<file path="src/rtl/piso_serial_tx.sv">
// Parallel-in/serial-out transmitter with a valid/ready load port.
// It emits one bit per clock, with a framing strobe and an end-of-word pulse, and streams gapless words.
module piso_serial_tx #(
  parameter int WIDTH     = 8,
  parameter bit MSB_FIRST = 1'b1
) (
  input  logic             clk,
  input  logic             rst,
  input  logic [WIDTH-1:0] din,
  input  logic             load_valid,
  output logic             load_ready,
  output logic             sout,
  output logic             sframe,
  output logic             done
);

  localparam int             CW     = (WIDTH > 2) ? $clog2(WIDTH) : 1;
  localparam logic [CW-1:0]  LAST   = CW'(WIDTH - 1);
  localparam logic [CW-1:0]  PENULT = CW'(WIDTH - 2);

  typedef enum logic {
    IDLE,
    SHIFT
  } state_t;

  state_t           state;
  logic [WIDTH-1:0] sreg;
  logic [CW-1:0]    cnt;
  logic             at_last;
  logic             accept;

  function automatic logic first_out(input logic [WIDTH-1:0] w);
    return MSB_FIRST ? w[WIDTH-1] : w[0];
  endfunction

  function automatic logic [WIDTH-1:0] advance(input logic [WIDTH-1:0] w);
    return MSB_FIRST ? {w[WIDTH-2:0], 1'b0} : {1'b0, w[WIDTH-1:1]};
  endfunction

  assign at_last    = (state == SHIFT) && (cnt == LAST);
  assign load_ready = rst && ((state == IDLE) || at_last);
  assign accept     = load_valid && load_ready;

  // sout is a flop of its own, so sreg holds only the bits that have not been sent yet
  always_ff @(posedge clk or negedge rst) begin
    if (!rst) begin
      state  <= IDLE;
      sreg   <= '0;
      cnt    <= '0;
      sout   <= 1'b0;
      sframe <= 1'b0;
      done   <= 1'b0;
    end else if (accept) begin
      state  <= SHIFT;
      sreg   <= advance(din);
      cnt    <= '0;
      sout   <= first_out(din);
      sframe <= 1'b1;
      done   <= 1'b0;
    end else if ((state == SHIFT) && !at_last) begin
      sreg   <= advance(sreg);
      cnt    <= cnt + CW'(1);
      sout   <= first_out(sreg);
      sframe <= 1'b1;
      done   <= (cnt == PENULT);
    end else begin
      state  <= IDLE;
      cnt    <= '0;
      sout   <= 1'b0;
      sframe <= 1'b0;
      done   <= 1'b0;
    end
  end

endmodule
</file>
<file path="config.mk">
export PLATFORM = ihp-sg13g2
export DESIGN_NAME = piso_serial_tx
export DESIGN_NICKNAME = d
export VERILOG_FILES = /design/src/rtl/piso_serial_tx.sv
export SDC_FILE = /design/constraint.sdc
export NUM_CORES = 1
export LEC_CHECK = 0
export BUFFER_PORTS_ARGS = -buffer_cell sg13g2_buf_2
export CAP_MARGIN = 30
export CORE_AREA = 18 18 81 84
export DETAILED_ROUTE_END_ITERATION = 10
export DIE_AREA = 0 0 99 102
export PLACE_DENSITY = 0.58
export RECOVER_POWER = 100
export SLEW_MARGIN = 20
export SYNTH_ARGS = -nofsm -noshare
export SYNTH_HDL_FRONTEND = slang
export SYNTH_SLANG_ARGS = --single-unit
</file>
<file path="constraint.sdc">
create_clock -name clk -period 0.8 [get_ports clk]
set_clock_uncertainty 0.05 [all_clocks]
set_input_delay 0.12 -clock clk [delete_from_list [all_inputs] [get_ports clk]]
set_output_delay 0.12 -clock clk [all_outputs]
set_load 0.01 [all_outputs]
</file>
==> flow_summary.ini, run 1 <==
[critical_path]
slowest_delay_ns = 0.20
crit_fanout = 2
cp_top_family = simple AND/OR/NAND/NOR gates
crit_slowest_cell = dfrbpq_1
reg2reg_to = sreg[7]
cp_cell_sequence = nand3_1 > nand2_1 > buf_2 > and2_1 > buf_2
path_buf_inv = 2
r2r_slack_ns = -0.11
worstRegToRegCells = 5
worst_path_most_repeated_cell = buf_2
reg2reg_from = cnt[2]
end_kind = primary output
cp.arrival_ns = 0.80
cp-start-kind = flip-flop
cp.required_ns = 0.63
crit_type = reg2out

[min_path]
hold_start = din[0]
hold_depth = 3
hp-class = in2reg
hold_path_end = sreg[1]

[die]
rows = 17
num_tap_cells = 0
die_w_um = 99
initial_utilization = 0.2774
dieArea_um2 = 10100
ios = 15
core_region_area_um2 = 4010
fp.dieH_um = 102

[cells_and_area]
fin_util = 0.3353
multi_input_area_um2 = 402.8
seq_area_um2 = 685.8
final_nets = 88
syn_to_final_growth_pct = 20.88
nFillCells = 263
drive_above_1_share = 0.2400
diodes = 0

[logic_synthesis]
syn_avg_cell_area_um2 = 24.72
syn_nets = 56
synthDominantAreaCellType = dfrbpq_1
synth.area.top_cells = dfrbpq_1 62%, mux2_1 21%, nand2_1 3.3%
ys_ff_latch = 14
yosysUniqueCellTypes = 12
synthCells = 45
netlist_area_um2 = 1112
synth_common_cells = 14 x dfrbpq_1, 13 x mux2_1, 5 x nand2_1
yosysWarningCount = 1
synthFlopType = dfrbpq_1
synth_top_cell_area_share = 0.6167
yosysSeqAreaShare = 0.6167
synthMostInstantiatedCell = dfrbpq_1

[drt]
viasPerCell = 5.520
drc = 0
routed-wl-metal4_um = 0
antenna_left = 0
vias = 414
dr_wl_metal3_um = 852
post_drt_wl_per_cell_um = 23.53
wl_mm = 1.765
wl_metal2_um = 912
first_iter_violations = 27
first_pass_iters = 3

[global_routing]
antenna_found_initial = 0
grt_pass1_vias = 494
globalRouteOverflowTotal = 0
grt_max_degree = 9
grt_usage = 0.02712
grt_first_pass_wirelength_mm = 2.916

[sta]
setup_slack_ns = -0.1697
fin_crit_ns = 0.9697
tightest_slew_ns = 0.2360
slew_violations = 0
fanout_violations = 0
finalCritPeriodShare = 1.212
maxSlewHeadroom = 0.9059
setup_viol = 8
rsz0062_at_grt = yes
hold_viol = 0
max_freq_ghz = 1.031

[power]
power_leakage_uw = 0.1726
peakVddDrop_mv = 5.957
p_per_area_nw_per_um2 = 1676
power_uw = 2253

[status]
status = finished, violations left
violations = setup timing

[clock_network]
cts_tree = done
clkSinkCount = 14
htreeDepth = 1
hold_buffers = 0
cts_root_buf = buf_2
clkLatencyLatePin_ns = 0.17
clkTransAtPathRegs_ns = 0.08
clockBufferDepth = 2
cts_buffers = 3

[place]
gp_congestion = 0.4544
io_buffers = 14
hpwl_mm = 1.351

[job]
drv_cap = 0
-- power breakdown --
group          total (µW)  internal [µW]  switching (µW)
logic                 652            398             254
registers            1390           1320            65.9
clock network         212           75.7             136
total                2250           1800             456
-- cell type report --
class,instances,share of cell area
Clock buffer,3,0.02024
Multi-Input combinational cell,30,0.2996
Sequential cell,14,0.5101
Timing Repair Buffer,28,0.1700
-- through the flow --
| step | cells | setup TNS (ns) | hold WS [ns] | cell area [µm²] | worst slack, ns |
|---|---|---|---|---|---|
| 3_5_place_dp | 69 | -0.6846 | 0.2399 | 1303 | -0.08511 |
| 5_1_grt | 75 | -1.246 | 0.1098 | 1344 | -0.2332 |
| 3_3_place_gp | 68 | 0 | 0.2432 | 1295 | 0.0007288 |
| 6_report | 75 | -0.8066 | 0.09288 | 1344 | -0.1697 |
| 2_1_floorplan | 45 | 0 | 0.1670 | 1112 | 0.02915 |
| 4_1_cts | 74 | -0.7749 | 0.09182 | 1343 | -0.1756 |
-- placed cells by master (no fill, tap or decap) --
cell type / count
nand2_2: 1
buf_2: 17
dfrbpq_1: 14
nand3_1: 2
xor2_1: 1
buf_1: 14
a22oi_1: 1
nand2_1: 5
mux2_1: 13
xnor2_1: 1
nor2b_1: 1
and2_1: 3
and3_1: 2
-- what timing repair did --
item / in CTS / in global routing
setup buffers: 3 / 3
pin swaps: 2 / 1
resized for setup: 0 / 0
endpoints found under the setup margin: 8 / 10
gates cloned: 0 / 0
-- state kept, by name, indices dropped and copies added, names as in the netlist --
register / count
cnt: 3
done: 1
sframe: 1
sout: 1
sreg: 7
state: 1
-- worst reg2reg max path, stage delays in order, from the launching register on --
cell	delay, ns
dfrbpq_1	0.20
nand3_1	0.10
nand2_1	0.07
buf_2	0.08
buf_1	0.12
mux2_1	0.18
-- routing by layer --
metal	part of all wire	track usage	vias to the layer above
Metal2	0.52	0.06488	185
Metal5	0	0	-
Metal3	0.48	0.04534	0
Metal4	0	0	0
Metal1	-	-	229
-- worst max path at each step --
stage / start / end / cells past startpoint / slack, ns
floorplan: cnt[1] / sreg[2] / 4 / 0.03
global placement: cnt[2] / sreg[3] / 4 / 0.0007
detailed placement: rst / sreg[4] / 4 / -0.09
CTS: cnt[0] / load_ready / 5 / -0.18
global route: cnt[2] / load_ready / 5 / -0.23
finish: cnt[2] / load_ready / 5 / -0.17
-- logic make-up (layout without fill, tap and decap cells) --
logic type             Yosys count  count (layout)  share of synthesized area
AND/OR/NAND/NOR                 14              14                     0.1142
multiplexers                    13              13                     0.2121
flip-flops                      14              14                     0.6167
AO/OA/AOI/OAI                    1               1                   0.009754
buffers and inverters            1              31                    0.02121
XOR/XNOR                         2               2                    0.02610
(Power assumes the default switching activity.)
==> run 2, diff against run 1 <==
--- a/config.mk
+++ b/config.mk
@@ -8,6 +8,7 @@
 export BUFFER_PORTS_ARGS = -buffer_cell sg13g2_buf_2
 export CAP_MARGIN = 30
 export CORE_AREA = 18 18 81 84
+export CTS_BUF_LIST = sg13g2_buf_4 sg13g2_buf_8
 export DETAILED_ROUTE_END_ITERATION = 10
 export DIE_AREA = 0 0 99 102
 export PLACE_DENSITY = 0.58
==> run 2 against run 1 <==
Highest routed layer unchanged; flip-flop and latch count stayed put; clock power is 33% higher; combinational power is 11% higher; the run still ends with setup timing unresolved; critical path depth stayed put; first-iteration DRC count is 48% lower; largest power group unchanged; final cell count is 1.3% higher; critical endpoint unchanged.
==> flow_summary.ini, run 2 (same netlist as run 1, synthesis figures left out) <==
[global_routing]
grt_first_pass_wirelength_mm = 2.944
grt_usage = 0.02837
globalRouteOverflowTotal = 0
grt_max_degree = 9
antenna_found_initial = 0
grt_pass1_vias = 493

[status]
violations = setup timing
status = finished, violations left

[critical_path]
crit_slowest_cell = dfrbpq_1
slowest_delay_ns = 0.19
end_kind = primary output
cp_cell_sequence = nand3_1 > nand2_1 > buf_2 > and2_1 > buf_2
worstRegToRegCells = 6
reg2reg_to = sreg[7]
cp_top_family = simple AND/OR/NAND/NOR gates
crit_fanout = 2
path_depth = 5
worst_path_most_repeated_cell = buf_2
reg2reg_from = cnt[2]
r2r_slack_ns = -0.12
cp.required_ns = 0.63
cp-start-kind = flip-flop
crit_type = reg2out
cp.arrival_ns = 0.78
path_buf_inv = 2

[die]
rows = 17
num_tap_cells = 0
die_w_um = 99
dieArea_um2 = 10100
initial_utilization = 0.2774
ios = 15
fp.dieH_um = 102
core_region_area_um2 = 4010

[cells_and_area]
diodes = 0
largest_reg_flops = 7
final_nets = 89
top_regs = sreg x7, cnt x3
instances_no_fill = 76
regMostFlops = sreg
drive_above_1_share = 0.2500
final_cell_mix = 14 x dfrbpq_1, 14 x buf_1, 14 x buf_2, 13 x mux2_1, 5 x nand2_1
syn_to_final_growth_pct = 24.47

[job]
drv_cap = 0

[min_path]
hold_depth = 3
hold_path_end = sreg[1]
hold_start = din[0]
hp-class = in2reg

[drt]
vias = 417
wl_mm = 1.821
antenna_left = 0
drc = 0
first_pass_iters = 2
viasPerCell = 5.487
first_iter_violations = 14
post_drt_wl_per_cell_um = 23.96

[sta]
fanout_violations = 0
fin_crit_ns = 0.9527
tightest_slew_ns = 0.2368
slew_violations = 0
max_freq_ghz = 1.050
maxSlewHeadroom = 0.9056
setup_slack_ns = -0.1527
rsz0062_at_grt = yes
finalCritPeriodShare = 1.191
setup_viol = 9
hold_slack_ns = 0.09679
hold_viol = 0

[power]
power_uw = 2401
peakVddDrop_mv = 10.01
p_per_area_nw_per_um2 = 1734
power_leakage_uw = 0.1715

[clock_network]
clkTransAtPathRegs_ns = 0.05
clkLatencyLatePin_ns = 0.18
hold_buffers = 0
cts_buffers = 3
htreeDepth = 1
clkSinkCount = 14
cts_tree = done
clockBufferDepth = 2
cts_root_buf = buf_4

[place]
io_buffers = 14
gp_congestion = 0.4544
hpwl_mm = 1.351
placedCellCount = 69
## run 2: cell types whose count changed in the layout (fill, tap and decap cells not counted)
cell,previous run,this run
buf_8,0,1
buf_2,17,14
buf_4,0,3
## run 2: repair_timing
item / in CTS / in global routing
gates resized for setup: 0 / 2
endpoints found under the setup margin: 6 / 10
setup buffers: 3 / 2
pin swaps: 2 / 1
## run 2: power by group
part	switching, µW	internal, µW	total (µW)
combinational	269	452	721
sequential	66.2	1330	1400
clock	144	139	283
## run 2: how the worst max path moves through the flow
stage,to,start
4_1_cts,load_ready,cnt[0]
6_report,load_ready,cnt[2]
2_1_floorplan,sreg[2],cnt[1]
5_1_grt,load_ready,cnt[2]
3_5_place_dp,sreg[4],rst
3_3_place_gp,sreg[3],cnt[2]
## run 2: routing by layer
layer / global-route usage / share of wire / wire length, µm / vias up
Metal1: - / - / - / 232
Metal2: 0.07005 / 0.52 / 954 / 185
Metal3: 0.04571 / 0.48 / 866 / 0
Metal4: 0 / 0 / 0 / 0
Metal5: 0 / 0 / 0 / -
## run 2: worst reg2reg max path: cells and delay by family (launching register included)
kind                   cells  stage delay (ns)
buffers and inverters      3             0.24
DFF                        1             0.19
and+or+nand+nor            2             0.17
muxes                      1             0.16
## run 2: metrics by stage
step	TNS, ns	util	worst slack (ns)	instance area, µm²
final	-0.7474	0.3452	-0.1527	1384
after CTS	-0.7262	0.3389	-0.1673	1359
after global routing	-1.153	0.3452	-0.2144	1384
after detailed placement	-0.6846	0.3249	-0.08511	1303
after global placement	0	0.3231	0.0007288	1295
after floorplan	0	-	0.02915	1112
## run 2: area by class of cell
class	count	area, µm²
timing repair buffer	29	252.2
sequential	14	685.8
fill	261	2625
clock buffer	3	43.55
multi-input combinational	30	402.8
==> run 3, diff against run 2 <==
--- a/config.mk
+++ b/config.mk
@@ -11,6 +11,7 @@
 export CTS_BUF_LIST = sg13g2_buf_4 sg13g2_buf_8
 export DETAILED_ROUTE_END_ITERATION = 10
 export DIE_AREA = 0 0 99 102
+export GPL_TIMING_DRIVEN = 0
 export PLACE_DENSITY = 0.58
 export RECOVER_POWER = 100
 export SLEW_MARGIN = 20
==> run 3 against run 2 <==
The flow still finishes with violations (setup timing); hold slack got worse by 0.014 ns; first-iteration DRC count stayed put; die area is the same; via count is 5.3% higher.
==> flow_summary.ini, run 3 (same netlist as run 1, synthesis figures left out) <==
[clock_network]
cts_buffers = 3
clkTransAtPathRegs_ns = 0.05
clkSinkCount = 14
hold_buffers = 0
htreeDepth = 1
cts_root_buf = buf_4
cts_tree = done
clkLatencyLatePin_ns = 0.17
clockBufferDepth = 2

[cells_and_area]
drive_above_1_share = 0.3289
top_regs = sreg x7, cnt x3
final_cell_mix = 13 x mux2_1, 13 x buf_2, 11 x dfrbpq_1, 11 x buf_1, 5 x nand2_1
diodes = 0
postLayoutCellArea_um2 = 1497
syn_to_final_growth_pct = 34.58
regMostFlops = sreg
final_nets = 89
largest_reg_flops = 7

[sta]
tightest_slew_ns = 0.2143
rsz0062_at_grt = yes
setup_slack_ns = -0.2279
slew_violations = 0
setup_viol = 10
finalCritPeriodShare = 1.285
max_freq_ghz = 0.9729
maxSlewHeadroom = 0.9145
fanout_violations = 0
fin_crit_ns = 1.028
hold_viol = 0
hold_slack_ns = 0.08321

[min_path]
hold_start = din[0]
hp-class = in2reg
hold_depth = 3

[global_routing]
antenna_found_initial = 0
globalRouteOverflowTotal = 0
grt_usage = 0.02618
grt_pass1_vias = 465
grt_max_degree = 9
grt_first_pass_wirelength_mm = 2.772

[critical_path]
cp-start-kind = flip-flop
crit_fanout = 7
cp.required_ns = 0.81
end_kind = flip-flop
worstRegToRegCells = 7
cp.arrival_ns = 1.04
critPathLaunch = cnt[2]
reg2reg_from = cnt[2]
crit_type = reg2reg

[die]
core_region_area_um2 = 4010
ios = 15
initial_utilization = 0.2774
num_tap_cells = 0
fp.dieH_um = 102
die_w_um = 99
rows = 17
dieArea_um2 = 10100

[place]
place_area_um2 = 1268
io_buffers = 14
hpwl_mm = 1.336
gp_congestion = 0.4544

[drt]
viasPerCell = 5.776
first_pass_iters = 4
antenna_left = 0
wl_mm = 1.826
first_iter_violations = 14
post_drt_wl_per_cell_um = 24.03
drc = 0
vias = 439

[power]
p_per_area_nw_per_um2 = 1850
intPower_uw = 2229
swShare = 0.1950
power_switching_uw = 540.0
power_leakage_uw = 0.1669
share_seq_of_total_power = 0.514
peakVddDrop_mv = 8.366
pwr-share-clk = 0.100
pwr-share-comb = 0.386

[job]
drv_cap = 0

[status]
status = finished, violations left
violations = setup timing
==> run 3: area by class of cell <==
cell class,instances,area (µm²)
buffer,1,23.59
clock buffer,3,43.55
fill,256,2513
multi-input combinational,30,402.8
sequential,14,691.3
timing repair buffer,28,335.7
==> run 3: metal layers <==
layer / routed length, µm / vias up / track usage
Metal2: 968 / 200 / 0.06676
Metal1: - / 233 / -
Metal4: 6 / 2 / 0
Metal5: 6 / - / 0
Metal3: 844 / 4 / 0.04051
==> run 3: worst max-delay path, stage by stage (launching register included) <==
cell,delay [ns]
dfrbpq_2,0.19
nand3_1,0.10
nand2_1,0.08
buf_8,0.08
buf_16,0.06
buf_1,0.10
buf_16,0.10
mux2_1,0.15
==> run 3: worst paths after layout <==
| kind | to | slack, ns |
|---|---|---|
| max reg2reg | sreg[5] | -0.23 |
| min in group asynchronous | sreg[7] | 0.09 |
| max | sreg[5] | -0.23 |
| min | sreg[1] | 0.08 |
| min reg2reg | sreg[1] | 0.25 |
| max in group asynchronous | sreg[5] | 0.33 |
==> run 3: metrics by stage <==
step           TNS (ns)  setup slack (ns)  power (µW)    util  std cells
3_5_place_dp     -2.840           -0.3525        2069  0.3163         63
5_1_grt          -2.375           -0.2660        2897  0.3733         76
6_report         -2.031           -0.2279        2769  0.3733         76
3_3_place_gp     -1.644           -0.2416        2033  0.3091         59
2_1_floorplan         0           0.02915        1891       -         45
4_1_cts          -1.637           -0.2372        2590  0.3543         72
==> run 3: power by group through the flow <==
stage                     Clock [µW]  Combinational, µW  Sequential, µW
after floorplan                    0                454            1440
after global placement             0                591            1440
after detailed placement           0                621            1450
after CTS                        282                884            1420
after global routing             309               1140            1440
final                            277               1070            1420
==> run 3: timing repair <==
item	4_1_cts	5_1_grt
endpoints found under the setup margin	10	10
pin swaps	1	1
setup buffers	6	5
resized for setup	11	7
